[src/rtl/peripheral_bin2bcd_pkg.sv]
// Shared definitions for the calculator binary-to-BCD peripheral:
// register addresses, FSM encoding and the double-dabble digit adjust.
package peripheral_bin2bcd_pkg;

    localparam logic [4:0] ADDR_DATA   = 5'h00;
    localparam logic [4:0] ADDR_STATUS = 5'h04;
    localparam logic [4:0] ADDR_RESULT = 5'h08;

    localparam logic [1:0] IDLE  = 2'd0;
    localparam logic [1:0] SHIFT = 2'd1;
    localparam logic [1:0] DONE  = 2'd2;

    localparam int unsigned BIN_W  = 16;
    localparam int unsigned BCD_W  = 20;
    localparam int unsigned DIGITS = 5;

    typedef struct packed {
        logic overrun;
        logic done;
        logic busy;
    } status_t;

    // Every digit of 5 or more gets +3 so the following left shift carries
    // correctly into the next decimal digit; the add wraps within 4 bits.
    function automatic logic [BCD_W-1:0] bcd_adjust(input logic [BCD_W-1:0] bcd);
        logic [BCD_W-1:0] adj;
        adj = bcd;
        for (int i = 0; i < DIGITS; i++) begin
            if (bcd[4*i +: 4] >= 4'd5)
                adj[4*i +: 4] = bcd[4*i +: 4] + 4'd3;
        end
        return adj;
    endfunction

endpackage

[src/rtl/peripheral_bin2bcd_core.sv]
// Sequential double-dabble converter: one shift-and-adjust iteration per
// cycle, sixteen iterations per conversion; result held until the next one.
module bin2bcd_core
    import peripheral_bin2bcd_pkg::*;
(
    input  logic        clk,
    input  logic        reset,
    input  logic        start,
    input  logic [15:0] bin_in,
    output logic        busy,
    output logic        done,
    output logic [19:0] bcd_out,
    output logic [1:0]  state_dbg
);

    logic [1:0]  state;
    logic [15:0] bin;
    logic [19:0] bcd;
    logic [3:0]  count;
    logic [19:0] result;

    logic [19:0] bcd_adj;
    logic [35:0] shifted;

    always_comb begin
        bcd_adj = bcd_adjust(bcd);
        shifted = {bcd_adj[18:0], bin, 1'b0};
    end

    always_ff @(posedge clk or negedge reset) begin
        if (!reset) begin
            state  <= IDLE;
            bin    <= '0;
            bcd    <= '0;
            count  <= '0;
            result <= '0;
        end else begin
            case (state)
                IDLE, DONE: begin
                    if (start) begin
                        bin   <= bin_in;
                        bcd   <= '0;
                        count <= '0;
                        state <= SHIFT;
                    end
                end
                SHIFT: begin
                    {bcd, bin} <= shifted;
                    count      <= count + 4'd1;
                    // count==15 marks the sixteenth iteration
                    if (count == 4'd15) begin
                        result <= shifted[35:16];
                        state  <= DONE;
                    end
                end
                default: state <= IDLE;
            endcase
        end
    end

    assign busy      = (state == SHIFT);
    assign done      = (state == DONE);
    assign bcd_out   = result;
    assign state_dbg = state;

endmodule

[src/rtl/peripheral_bin2bcd.sv]
// Bus wrapper for the BCD converter: address decode, sticky overrun flag
// and the registered read port.
module peripheral_bin2bcd
    import peripheral_bin2bcd_pkg::*;
(
    input  logic        clk,
    input  logic        reset,
    input  logic [15:0] d_in,
    input  logic        cs,
    input  logic [4:0]  addr,
    input  logic        rd,
    input  logic        wr,
    output logic [31:0] d_out
);

    logic        busy;
    logic        done;
    logic [19:0] bcd_result;
    logic [1:0]  core_state;
    logic        overrun;

    logic        wr_data;
    logic        rd_status;
    logic        start;
    logic        overrun_set;
    status_t     status;
    logic [31:0] rd_data;

    bin2bcd_core u_core (
        .clk       (clk),
        .reset     (reset),
        .start     (start),
        .bin_in    (d_in),
        .busy      (busy),
        .done      (done),
        .bcd_out   (bcd_result),
        .state_dbg (core_state)
    );

    assign wr_data     = cs && wr && (addr == ADDR_DATA);
    assign rd_status   = cs && rd && (addr == ADDR_STATUS);
    assign start       = wr_data && !busy;
    // A write that lands while converting is dropped and flagged instead
    assign overrun_set = wr_data && (core_state == SHIFT);
    assign status      = '{overrun: overrun, done: done, busy: busy};

    always_comb begin
        rd_data = 32'd0;
        case (addr)
            ADDR_STATUS: rd_data = {29'd0, status};
            ADDR_RESULT: rd_data = {12'd0, bcd_result};
            default:     rd_data = 32'd0;
        endcase
    end

    always_ff @(posedge clk or negedge reset) begin
        if (!reset) begin
            overrun <= 1'b0;
        end else if (overrun_set) begin
            overrun <= 1'b1;
        end else if (rd_status) begin
            overrun <= 1'b0;
        end
    end

    always_ff @(posedge clk or negedge reset) begin
        if (!reset) begin
            d_out <= 32'd0;
        end else if (cs && rd) begin
            d_out <= rd_data;
        end
    end

endmodule

[config.mk]
export PLATFORM = asap7
export DESIGN_NAME = peripheral_bin2bcd
export DESIGN_NICKNAME = d
export VERILOG_FILES = /design/src/rtl/peripheral_bin2bcd_pkg.sv /design/src/rtl/peripheral_bin2bcd_core.sv /design/src/rtl/peripheral_bin2bcd.sv
export SDC_FILE = /design/constraint.sdc
export NUM_CORES = 1
export LEC_CHECK = 0
export BUFFER_PORTS_ARGS = -buffer_cell BUFx2_ASAP7_75t_R
export CAP_MARGIN = 5
export CORE_MARGIN = 0.5
export CORE_UTILIZATION = 63
export CORNER = BC
export CTS_BUF_LIST = BUFx4_ASAP7_75t_R
export CTS_CLUSTER_DIAMETER = 20
export DETAILED_ROUTE_END_ITERATION = 6
export PLACE_DENSITY = 0.92
export SLEW_MARGIN = 20
export SYNTH_ARGS = -nofsm -noshare
export SYNTH_HDL_FRONTEND = slang
export SYNTH_SLANG_ARGS = --single-unit
export TNS_END_PERCENT = 100
[constraint.sdc]
# times in ps, capacitances in fF
create_clock -name clk -period 470 [get_ports clk]
set_input_delay 23.5 -clock clk [delete_from_list [all_inputs] [get_ports clk]]
set_output_delay 23.5 -clock clk [all_outputs]
set_load 1 [all_outputs]
== Yosys cells after proc, flatten, opt, wreduce, memory -nomap -nowiden ==
Index checks and enable logic that the tools add are counted.

* Bits in registers: 95
* Input port bits: 26
* Output and inout bits: 32
* Logic and storage cells: 57

* $add $sub $neg: 6
* $lt $le $gt $ge: 5
* Equality and inequality tests: 7
* Muxes and demuxes: 17
* Reduce and logical (&&, ||, !) cells: 15

{| class="wikitable"
|+ Operators by type and width
! cell !! count
|-
| $pmux 20 s2 || 2
|-
| $pmux 16 s2 || 1
|-
| $ge 4x3->1 const B || 5
|-
| $mux 20 || 1
|-
| $mux 4 || 5
|-
| $add 4x2->4 const B || 4
|-
| $mux 16 || 1
|-
| $pmux 4 s2 || 1
|-
| $logic_and 1x1->1 || 6
|-
| $reduce_and 2->1 || 3
|-
| $eq 5x3->1 const B || 1
|-
| $eq 5x4->1 const B || 1
|-
| $logic_not 5->1 || 1
|-
| $add 4x1->4 const B || 1
|-
| $eq 4x4->1 const B || 1
|-
| $mux 2 || 2
|-
| $pmux 2 s2 || 1
|-
| $reduce_bool 2->1 || 2
|-
| $add 3x2->3 const B || 1
|-
| $mux 3 || 1
|-
| $eq 2x1->1 const B || 1
|-
| $eq 2x2->1 const B || 1
|-
| $logic_not 2->1 || 1
|-
| $mux 1 || 2
|-
| other kinds (4) || 4
|}

== Depth between registers and ports, before layout ==
Gate-level depths: netlist of the first run.

* Depth after elaboration: 5
* Depth in mapped cells: 6
* Depth with buffers taken out: 4

== Hierarchy ==
A second synthesis of the first run with hierarchy kept.

* Cell total of the unflattened synthesis: 433
* Area, all modules: 62.227 um2

{| class="wikitable"
|+ Modules (own cells, without submodules)
! module !! times used !! cells each !! area an instance (um2) !! seq. area each (um2)
|-
| bin2bcd_core || 1 || 341 || 47.997 || 23.503
|-
| peripheral_bin2bcd || 1 || 92 || 14.230 || 7.961
|}

== Least setup slack after synthesis of the first run ==
Ideal clock, no wire load.

* Kind: reg-to-reg
* Start: register u_core.state[0], in the netlist u_core.state_dbg[0]
* End: register u_core.bcd[12]
* Library setup time: 15.5 ps
* Arrival: 178.8 ps
* Required time: 454.5 ps
* Path slack: 275.7 ps
* Cell stages (with the launch flop): 7
* Path buffers: 3
* Clock period less this slack: 194.3 ps
* Cell sequence: DFFASRHQNx1 -> INVx1 -> NAND2x1 -> BUFx3 -> BUFx3 -> BUFx4f -> OAI22x1

* Word-level cells in the longest chain between the ends: 5

{| class="wikitable"
|+ Ends and longest elaborated chain
! item !! RTL line !! text
|-
| start, declared || peripheral_bin2bcd_core.sv:16 || <nowiki>logic [1:0] state;</nowiki>
|-
| start signal, assigned || peripheral_bin2bcd_core.sv:32 || <nowiki>state <= IDLE;</nowiki>
|-
| start signal, assigned || peripheral_bin2bcd_core.sv:44 || <nowiki>state <= SHIFT;</nowiki>
|-
| start signal, assigned || peripheral_bin2bcd_core.sv:53 || <nowiki>state <= DONE;</nowiki>
|-
| $eq 2x1->1 || peripheral_bin2bcd_core.sv:38, peripheral_bin2bcd_core.sv:61 ||
|-
| $logic_not 1->1 || peripheral_bin2bcd.sv:42 || <nowiki>assign start = wr_data && !busy;</nowiki>
|-
| $logic_and 1x1->1 || peripheral_bin2bcd.sv:42 ||
|-
| $ne 2x2->1 (no source line) || -- ||
|-
| $reduce_and 2->1 (no source line) || -- ||
|-
| end signal, assigned || peripheral_bin2bcd_core.sv:48 || <nowiki>{bcd, bin} <= shifted;</nowiki>
|-
| end, declared || peripheral_bin2bcd_core.sv:18 || <nowiki>logic [19:0] bcd;</nowiki>
|}

Several ways; a longest one is shown, not always the timed one.
A chain may end at the register's enable or synchronous reset.

== Worst setup path in the final report of the first run ==
* Start: register u_core.state[0], in the netlist u_core.state_dbg[0]
* End: register u_core.bin[6]

* Word-level cells in the longest chain between the ends: 5

{| class="wikitable"
|+ Ends and longest elaborated chain
! item !! RTL line !! text
|-
| $eq 2x1->1 || peripheral_bin2bcd_core.sv:38, peripheral_bin2bcd_core.sv:61 ||
|-
| $logic_not 1->1 || peripheral_bin2bcd.sv:42 ||
|-
| $logic_and 1x1->1 || peripheral_bin2bcd.sv:42 ||
|-
| $ne 2x2->1 (no source line) || -- ||
|-
| $reduce_and 2->1 (no source line) || -- ||
|-
| end signal, assigned || peripheral_bin2bcd_core.sv:41 || <nowiki>bin <= bin_in;</nowiki>
|-
| end signal, assigned || peripheral_bin2bcd_core.sv:48 ||
|-
| end, declared || peripheral_bin2bcd_core.sv:17 || <nowiki>logic [15:0] bin;</nowiki>
|}

Several ways; a longest one is shown, not always the timed one.

==> run summary, run 1 <==
Ys Warns = 1
share of layout cells above drive strength 1 = 0.236
Die Height = 10.9 microns
Final GP Congestion = 0.580
simple-gate share of the synthesized area = 0.141
Synth Flop Type = DFFASRHQNx1
fraction of synthesized cell area in xor and xnor cells = 0.0104
WL/cell = 1.70 microns
Final Hold Fails = 0
grt ovf = 0
Data required, critical path = 504 ps
worst slack, placed = 165 ps
post-route insts no fill = 627
syn_area_per_cell = 0.147 sq um
Synth area leaders = DFFASRHQNx1 (51%), OAI22x1 (7.8%), AO21x1 (7.2%), AND3x1 (4.7%), INVx1 (4.3%)
sequential element share of the synthesized area = 0.509
Final Slew Violations = 0
largest net degree at the start of global routing = 57
clk sinks = 83
maxcap violations = 0
Rows = 36
endpoints failing setup = 0
I/O Buffers = 45
DRC errors left = 0
FMAX = 3240 MHz
P_leak = 29.8 nW
Synth area leader = DFFASRHQNx1
largest family of logic cells by synthesized area = compound AO/OA/AOI/OAI gates
relative slew slack = 0.500
worst slew pin tran = 160 ps
RSZ-0062 raised after global routing = no
diode count = 0
clock tree buffer depth = 2
M4 wire length = 113 microns
Crit Path Category = reg2reg
initial detailed-routing violation count = 154
placed wire-length estimate = 712 microns
final setup skew = 3.86 ps
peak supply drop = 4.01 mV
Critical Path AT = 343 ps
routed wire length = 1060 microns
Max H-tree Level = 3
Resize count post-CTS = 0
Num CTS Buffers = 9
Adder-Cell Fraction of Synth Area = 0
TNS Setup = 0 ps
WL M2 = 348 microns
HP Class = in2reg
Routed Antenna Nets = 0
number of global-route vias before repair = 3,932
Vias per Instance = 6.80
drt pass-1 iters = 2
Die W = 10.9 microns
Syn Inst Count = 421
CP Max Fanout = 31
synthesized cell area = 61.9 sq um
DP Cell Count = 590
fin util = 0.745
total die area = 119 sq um
Synth top area share = 0.509
outcome = complete, no violations
Clock Root Buffer = BUFx4
IO Pins = 58
DR vias = 4,265
overall routing resource usage = 0.114
type of origin of the critical path = flop
ys async rst share = 1.00
initial cell density of the core = 0.648
most numerous cell in the Yosys netlist = DFFASRHQNx1
number of synthesized register bits = 83
commonest cells in the netlist = DFFASRHQNx1 (83), INVx1 (61), AO21x1 (51)
Synth cell types = 28
kind of end point of the critical path = flop
compound-gate portion of the synthesized area = 0.241
worst skew pair latency = 48 ps
clock-pin slew on the worst setup and hold paths = 20 ps
PD cells = 12,500 nW/um^2
Final period util = 0.657
PnR Total Power = 0.890 mW
CTS tree = done
nets = 576
M3 wire len = 576 microns
Tmin final = 309 ps
first-pass GRT wire length = 1810 microns
# fillers = 460
final worst slack = 161 ps
Area Growth Syn to Fin = 15.0%
Core Footprint = 95.5 sq um
[final cells by class]
cell class,instances,area (sq um),share of cell area
flip-flops and latches,83,31.5,0.442
multi-input cells,232,24.3,0.342
repair buffers,68,4.99,0.0701
tie cells,95,4.16,0.0584
inverters,61,2.67,0.0375
well taps,72,2.10,0.0295
clock buffers,9,0.919,0.0129
clock inverters,7,0.539,0.00759
[worst max-delay path: stages, from the launching register on]
cell	delay, ps
DFFASRHQNx1	58
INVx1	56
OR4x2	80
NAND2x2	73
AO21x1	21
[routing by layer]
metal  global-route usage  up-vias  share of wire
M1                      -     1583              -
M2                  0.261     2324           0.33
M3                  0.242      324           0.54
M4                 0.0231       34           0.11
M5                 0.0347        0          0.023
M6                      0        0              0
M7                      0        -              0
[registers in the layout (all words and copies together) (netlist names)]
signal            count
u_core.state_dbg      2
u_core.bcd           20
u_core.bin           16
d_out                20
u_core.count          4
overrun               1
u_core.bcd_out       20
[per-stage QoR]
| step | instance area [sq um] | hold WS [ps] |
|---|---|---|
| after CTS | 71.0 | 0.170 |
| after global routing | 71.1 | 2.24 |
| after global placement | 68.1 | 37.8 |
| after floorplan | 65.9 | 6.60 |
| after detailed placement | 68.1 | 38.3 |
| final | 71.1 | 4.03 |
[layout by cell type (no fill, tap or decap), drive strengths merged]
cell        n
AND3       33
DFFASRHQN  83
NAND2      19
AND4        5
INV        68
OAI22      33
OAI21       3
AND2       21
AO21       51
BUF        77
TIELO      12
NOR2        1
NOR3        1
OA211       9
TIEHI      83
OR4         5
OA222       3
OR5         1
OR3        10
AO32        5
AOI21      20
XNOR2       4
OA21        8
[logic make-up after synthesis]
logic type                after synthesis
xor gates and xnor gates                4
AOI/OAI and AO/OA                     132
other                                   2
DFF                                    83
buffers and inverters                 104
and+or+nand+nor                        96
[timing repair]
action | in CTS | in global routing
hold buffers | 20 | 1
hold endpoints to repair | 44 | 1
setup buffers | 0 | 0
[worst paths after layout]
| path | start | to | slack (ps) | cells past startpoint |
|---|---|---|---|---|
| max in group asynchronous | reset | d_out[18]$_DFFE_PN0P_ | 369 | 4 |
| min in group asynchronous | reset | u_core.bcd[15]$_DFFE_PN0P_ | 7 | 3 |
| max reg2reg | u_core.state_dbg[0]$_DFFE_PN0P_ | u_core.bin[6]$_DFFE_PN0P_ | 161 | 4 |
| min | wr | overrun$_DFFE_PN0P_ | 4 | 4 |
| min reg2reg | u_core.bcd_out[6]$_DFFE_PN0P_ | d_out[6]$_DFFE_PN0P_ | 35 | 1 |
| max | u_core.state_dbg[0]$_DFFE_PN0P_ | u_core.bin[6]$_DFFE_PN0P_ | 161 | 4 |
[power by group]
group          switching [mW]  internal [mW]
clock network          0.0967         0.0541
registers              0.0792          0.284
logic                   0.193          0.183
total                   0.369          0.521
No activity file was read; power rests on OpenSTA's default activity.
==> inputs of run 2 (changes only) <==
Settings changed: CORE_UTILIZATION 63 to 60, PLACE_DENSITY 0.92 to 0.88.
Clock period 470 ps to 300 ps, I/O delays scaled along.
==> run 2 against run 1 <==
Net effect:
- utilization down 3.1 points
- critical path type unchanged
- sequential power rose by 56%
- worst setup slack worse by 110 ps
- non-clock buffer count is 7 higher
- die area is 4.5% higher
- clock skew is 0.29 ps lower
- cell count grew 1.4%
- largest cell class unchanged
- total power up 57%
- worst hold slack got worse by 2.1 ps
==> run summary, run 2 (synthesis results as in run 1) <==
Die Height = 11.2 microns (was 10.9 microns)
Num CTS Buffers = 9 (unchanged)
Max H-tree Level = 3 (unchanged)
largest net degree at the start of global routing = 84 (was 57)
clk sinks = 83 (unchanged)
kind of end point of the critical path = flop (unchanged)
number of global-route vias before repair = 3,898 (was 3,932)
slowest cell delay on critical path = 59 ps (was 80 ps)
PnR Total Power = 1.40 mW (was 0.890 mW)
critical path's slowest cell = DFFASRHQNx1 (was OR4x2)
worst slack, placed = 72.0 ps (was 165 ps)
cell mode on critical path = INVx1
Rows = 37 (was 36)
drt pass-1 iters = 4 (was 2)
I/O Buffers = 45 (unchanged)
clock-pin slew on the worst setup and hold paths = 19 ps (was 20 ps)
outcome = complete, no violations (unchanged)
Die W = 11.2 microns (was 10.9 microns)
reg2reg path depth = 6 (was 4)
Data required, critical path = 335 ps (was 504 ps)
worst slew pin tran = 132 ps (was 160 ps)
maxcap violations = 0 (unchanged)
hold depth = 4 (unchanged)
CP Max Fanout = 56 (was 31)
Critical Path AT = 282 ps (was 343 ps)
first-pass GRT wire length = 1770 microns (was 1810 microns)
Final GP Congestion = 0.534 (was 0.580)
cell area after layout = 71.9 sq um (was 71.1 sq um)
DR vias = 4,263 (was 4,265)
PD cells = 19,500 nW/um^2 (was 12,500 nW/um^2)
final worst slack = 53.7 ps (was 161 ps)
Area Growth Syn to Fin = 16.3% (was 15.0%)
CP Depth = 6 (was 4)
CP delay by family, top = buffers and inverters (was simple AND/OR/NAND/NOR gates)
placed wire-length estimate = 717 microns (was 712 microns)
WL/cell = 1.67 microns (was 1.70 microns)
final setup skew = 3.58 ps (was 3.86 ps)
worst path cell trace = INVx1 > BUFx3 > NAND2x1 > BUFx6f > OA222x2 > INVx1 (was INVx1 > OR4x2 > NAND2x2 > AO21x1)
most frequent cells in the layout = DFFASRHQNx1 (83), TIEHIx1 (83), BUFx2 (67) (was DFFASRHQNx1 (83), TIEHIx1 (83), BUFx2 (66))
worst skew pair latency = 48 ps (about the same)
Placed Instance Area = 68.8 sq um (was 68.1 sq um)
WL M2 = 345 microns (was 348 microns)
routed wire length = 1070 microns (was 1060 microns)
nets = 583 (was 576)
RSZ-0062 raised after global routing = no (unchanged)
Vias per Instance = 6.70 (was 6.80)
Core Footprint = 101 sq um (was 95.5 sq um)
P_leak = 30.9 nW (was 29.8 nW)
Buf+Inv Stages, Crit Path = 4 (was 1)
endpoints failing setup = 0 (unchanged)
# fillers = 504 (was 460)
Final period util = 0.821 (was 0.657)
type of origin of the critical path = flop (unchanged)
DRC errors left = 0 (unchanged)
Clock Root Buffer = BUFx4 (unchanged)
clock tree buffer depth = 2 (unchanged)
fin util = 0.713 (was 0.745)
grt ovf = 0 (unchanged)
Routed Antenna Nets = 0 (unchanged)
Final Slew Violations = 0 (unchanged)
M3 wire len = 578 microns (was 576 microns)
initial cell density of the core = 0.613 (was 0.648)
Crit Path Category = reg2reg (unchanged)
peak supply drop = 6.49 mV (was 4.01 mV)
FF/Latch Area = 31.5 sq um (unchanged)
Resize count post-CTS = 0 (unchanged)
FMAX = 4060 MHz (was 3240 MHz)
IO Pins = 58 (unchanged)
Final Hold Fails = 0 (unchanged)
TNS Setup = 0 ps (unchanged)
HP Class = in2reg (unchanged)
CTS tree = done (unchanged)
overall routing resource usage = 0.110 (was 0.114)
initial detailed-routing violation count = 117 (was 154)
share of layout cells above drive strength 1 = 0.246 (was 0.236)
M4 wire length = 114 microns (was 113 microns)
diode count = 0 (unchanged)
relative slew slack = 0.587 (was 0.500)
Tmin final = 246 ps (was 309 ps)
total die area = 124 sq um (was 119 sq um)
Multi-input gate area = 24.3 sq um (unchanged)
[run 2: cell types whose count changed in the layout (fill, tap and decap cells not counted)]
| cell | previous run | this run |
|---|---|---|
| INVx2 | 2 | 1 |
| BUFx4 | 9 | 10 |
| BUFx2 | 66 | 67 |
| BUFx3 | 2 | 6 |
| BUFx6f | 0 | 2 |
[run 2: area by class of cell]
| cell class | instances | share of cell area |
|---|---|---|
| Sequential cell | 83 | 0.437 |
| Multi-Input combinational cell | 232 | 0.338 |
| Timing Repair Buffer | 75 | 0.0792 |
| Tie cell | 95 | 0.0578 |
| Inverter | 61 | 0.0371 |
| Tap cell | 74 | 0.0300 |
| Clock buffer | 10 | 0.0142 |
| Clock inverter | 6 | 0.00669 |
[run 2: worst reg2reg max path, stage delays in order, from the launching register on]
cell and delay, ps:
DFFASRHQNx1 59, INVx1 24, BUFx3 31, NAND2x1 23, BUFx6f 26, OA222x2 66, INVx1 7
[run 2: metal layers]
| metal | part of all wire | track usage | vias up |
|---|---|---|---|
| M1 | - | - | 1597 |
| M2 | 0.32 | 0.245 | 2314 |
| M3 | 0.54 | 0.239 | 309 |
| M4 | 0.11 | 0.0216 | 43 |
| M5 | 0.024 | 0.0325 | 0 |
| M6 | 0 | 0 | 0 |
| M7 | 0 | 0 | - |
[run 2: path summary, 6_finish.rpt]
check / to / start / slack, ps
max: d_out[0]$_DFFE_PN0P_ / u_core.state_dbg[0]$_DFFE_PN0P_ / 54
min: u_core.bin[2]$_DFFE_PN0P_ / d_in[2] / 2
max reg2reg: d_out[0]$_DFFE_PN0P_ / u_core.state_dbg[0]$_DFFE_PN0P_ / 54
min reg2reg: d_out[6]$_DFFE_PN0P_ / u_core.bcd_out[6]$_DFFE_PN0P_ / 36
max in group asynchronous: u_core.bcd[5]$_DFFE_PN0P_ / reset / 258
min in group asynchronous: u_core.bcd_out[13]$_DFFE_PN0P_ / reset / 6
[run 2: per-stage QoR]
step                hold slack (ps)  std cells
floorplan                     -1.90        514
global placement               30.4        598
detailed placement             30.6        598
CTS                            1.84        636
global route                   1.16        636
finish                         1.89        636
[run 2: timing repair]
action                                 CTS  global route
setup buffers                            0             0
hold buffers                            22             0
endpoints found under the hold margin  100             0
[run 2: where the power goes]
part           switching, mW  internal, mW  leakage (nW)
Sequential             0.121         0.445          8.70
Combinational          0.305         0.289          21.1
Clock                  0.149        0.0913          1.10
Total                  0.576         0.825          30.9
==> inputs of run 3 (changes only) <==
Settings changed: CORE_UTILIZATION 60 to 54, PLACE_DENSITY 0.88 to 0.84.
Clock period 300 ps to 214 ps, I/O delays scaled along.
==> run 3 against run 2 <==
Net effect:
- design area up 3.8%
- sequential share of layout area down 1.6 points
- total power up 42%
- largest power group unchanged
==> run summary, run 3 (synthesis results as in run 1) <==
outcome = complete, no violations (unchanged)
relative slew slack = 0.721 (was 0.587)
FMAX = 5030 MHz (was 4060 MHz)
P_leak = 33.1 nW (was 30.9 nW)
TNS Setup = 0 ps (unchanged)
drt pass-1 iters = 4 (unchanged)
placed wire-length estimate = 784 microns (was 717 microns)
Max H-tree Level = 3 (unchanged)
I/O Buffers = 45 (unchanged)
most frequent cells in the layout = BUFx2 (86), DFFASRHQNx1 (83), TIEHIx1 (83) (was DFFASRHQNx1 (83), TIEHIx1 (83), BUFx2 (67))
Final Hold Fails = 0 (unchanged)
Resize count post-CTS = 0 (unchanged)
Routed Antenna Nets = 0 (unchanged)
Worst Setup SP = u_core.state_dbg[0]$_DFFE_PN0P_ (unchanged)
register-to-register setup slack = 15 ps (was 54 ps)
Setup crit end = u_core.bin[0]$_DFFE_PN0P_ (was d_out[0]$_DFFE_PN0P_)
Die Height = 11.7 microns (was 11.2 microns)
Num CTS Buffers = 9 (unchanged)
Final GP Congestion = 0.554 (was 0.534)
cell mode on critical path = INVx1 (unchanged)
worst slew pin tran = 89.2 ps (was 132 ps)
Core Footprint = 112 sq um (was 101 sq um)
RSZ-0062 raised after global routing = no (unchanged)
Clock Root Buffer = BUFx4 (unchanged)
Tmin final = 199 ps (was 246 ps)
initial detailed-routing violation count = 138 (was 117)
DRC errors left = 0 (unchanged)
WL/cell = 1.68 microns (was 1.67 microns)
clock tree buffer depth = 2 (unchanged)
# fillers = 577 (was 504)
IO Pins = 58 (unchanged)
Die W = 11.7 microns (was 11.2 microns)
CP Max Fanout = 24 (was 56)
endpoints failing setup = 0 (unchanged)
Vias per Instance = 6.59 (was 6.70)
most common cell after layout, fill and taps aside = BUFx2
clk sinks = 83 (unchanged)
DR vias = 4,440 (was 4,263)
worst hold slack = 2.19 ps (was 1.89 ps)
PD cells = 26,700 nW/um^2 (was 19,500 nW/um^2)
final setup skew = 4.34 ps (was 3.58 ps)
worst slack, placed = 25.8 ps (was 72.0 ps)
Final period util = 0.929 (was 0.821)
r2r endpoint = u_core.bin[0]$_DFFE_PN0P_ (was d_out[0]$_DFFE_PN0P_)
initial cell density of the core = 0.552 (was 0.613)
nets = 617 (was 583)
routed wire length = 1130 microns (was 1070 microns)
post-route insts no fill = 674 (was 636)
FF/Latch Area = 31.5 sq um (unchanged)
CTS tree = done (unchanged)
kind of end point of the critical path = flop (unchanged)
number of global-route vias before repair = 4,235 (was 3,898)
overall routing resource usage = 0.109 (was 0.110)
first-pass GRT wire length = 1930 microns (was 1770 microns)
Multi-input gate area = 24.3 sq um (unchanged)
DP Cell Count = 617 (was 598)
diode count = 0 (unchanged)
Final Slew Violations = 0 (unchanged)
maxcap violations = 0 (unchanged)
share of layout cells above drive strength 1 = 0.289 (was 0.246)
FF-to-FF Start = u_core.state_dbg[0]$_DFFE_PN0P_ (unchanged)
total die area = 137 sq um (was 124 sq um)
Area Growth Syn to Fin = 20.7% (was 16.3%)
slowest cell delay on critical path = 44 ps (was 59 ps)
type of origin of the critical path = flop (unchanged)
Crit Path Category = reg2reg (unchanged)
Data required, critical path = 249 ps (was 335 ps)
peak supply drop = 8.74 mV (was 6.49 mV)
critical path's slowest cell = DFFASRHQNx1 (unchanged)
worst skew pair latency = 48 ps (about the same)
largest net degree at the start of global routing = 36 (was 84)
clock-pin slew on the worst setup and hold paths = 19 ps (about the same)
worst path cell trace = INVx1 > OR4x2 > BUFx3 > INVx1 > AO21x1 > BUFx2 (was INVx1 > BUFx3 > NAND2x1 > BUFx6f > OA222x2 > INVx1)
reg2reg path depth = 6 (unchanged)
HP Class = in2async (was in2reg)
Rows = 39 (was 37)
grt ovf = 0 (unchanged)
final worst slack = 15.2 ps (was 53.7 ps)
Critical Path AT = 233 ps (was 282 ps)
[run 3: changes by cell type in the layout (fill, tap and decap cells not counted), sizes merged]
cell  delta
BUF     +34
[run 3: per-stage QoR]
step / power (mW) / utilization / cell area [sq um]
finish: 1.99 / 0.667 / 74.7
global placement: 1.63 / 0.627 / 70.3
floorplan: 1.56 / - / 65.9
global route: 2.06 / 0.667 / 74.7
detailed placement: 1.66 / 0.627 / 70.3
CTS: 1.99 / 0.667 / 74.7
[run 3: critical path: cells and delay by family (launching register included)]
kind | cells | cell delay [ps]
DFF | 1 | 44
AOI/OAI and AO/OA | 1 | 16
and+or+nand+nor | 1 | 40
buffers and inverters | 4 | 81
[run 3: layout make-up]
cell class                 count  area share
tap                           78      0.0305
sequential                    83       0.421
multi-input combinational    232       0.325
timing repair buffer         109       0.112
clock inverter                 6     0.00547
tie                           95      0.0556
inverter                      61      0.0357
clock buffer                  10      0.0137
[run 3: per-layer routing]
metal / routed length (microns) / GRT usage
M4: 112 / 0.0212
M6: 0 / 0
M7: 0 / 0
M2: 366 / 0.243
M3: 624 / 0.240
M5: 26 / 0.0261
[run 3: worst min path at each step]
stage                                           to  slack [ps]  startpoint
CTS                            overrun$_DFFE_PN0P_           2          wr
detailed placement       u_core.bin[3]$_DFFE_PN0P_          24       reset
floorplan                     d_out[0]$_DFFE_PN0P_          -6       reset
global placement         u_core.bin[2]$_DFFE_PN0P_          24       reset
global route        u_core.bcd_out[14]$_DFFE_PN0P_           2       reset
finish              u_core.bcd_out[14]$_DFFE_PN0P_           2       reset
[run 3: power breakdown]
| part | internal [mW] | total (mW) | switching, mW |
|---|---|---|---|
| Sequential | 0.624 | 0.780 | 0.156 |
| Combinational | 0.433 | 0.889 | 0.455 |
| Clock | 0.124 | 0.326 | 0.202 |
[run 3: timing repair]
action / 4_1_cts / 5_1_grt
setup buffers: 0 / 0
hold buffers: 41 / 0
hold endpoints to repair: 42 / 0
endpoints found under the setup margin: 0 / 0
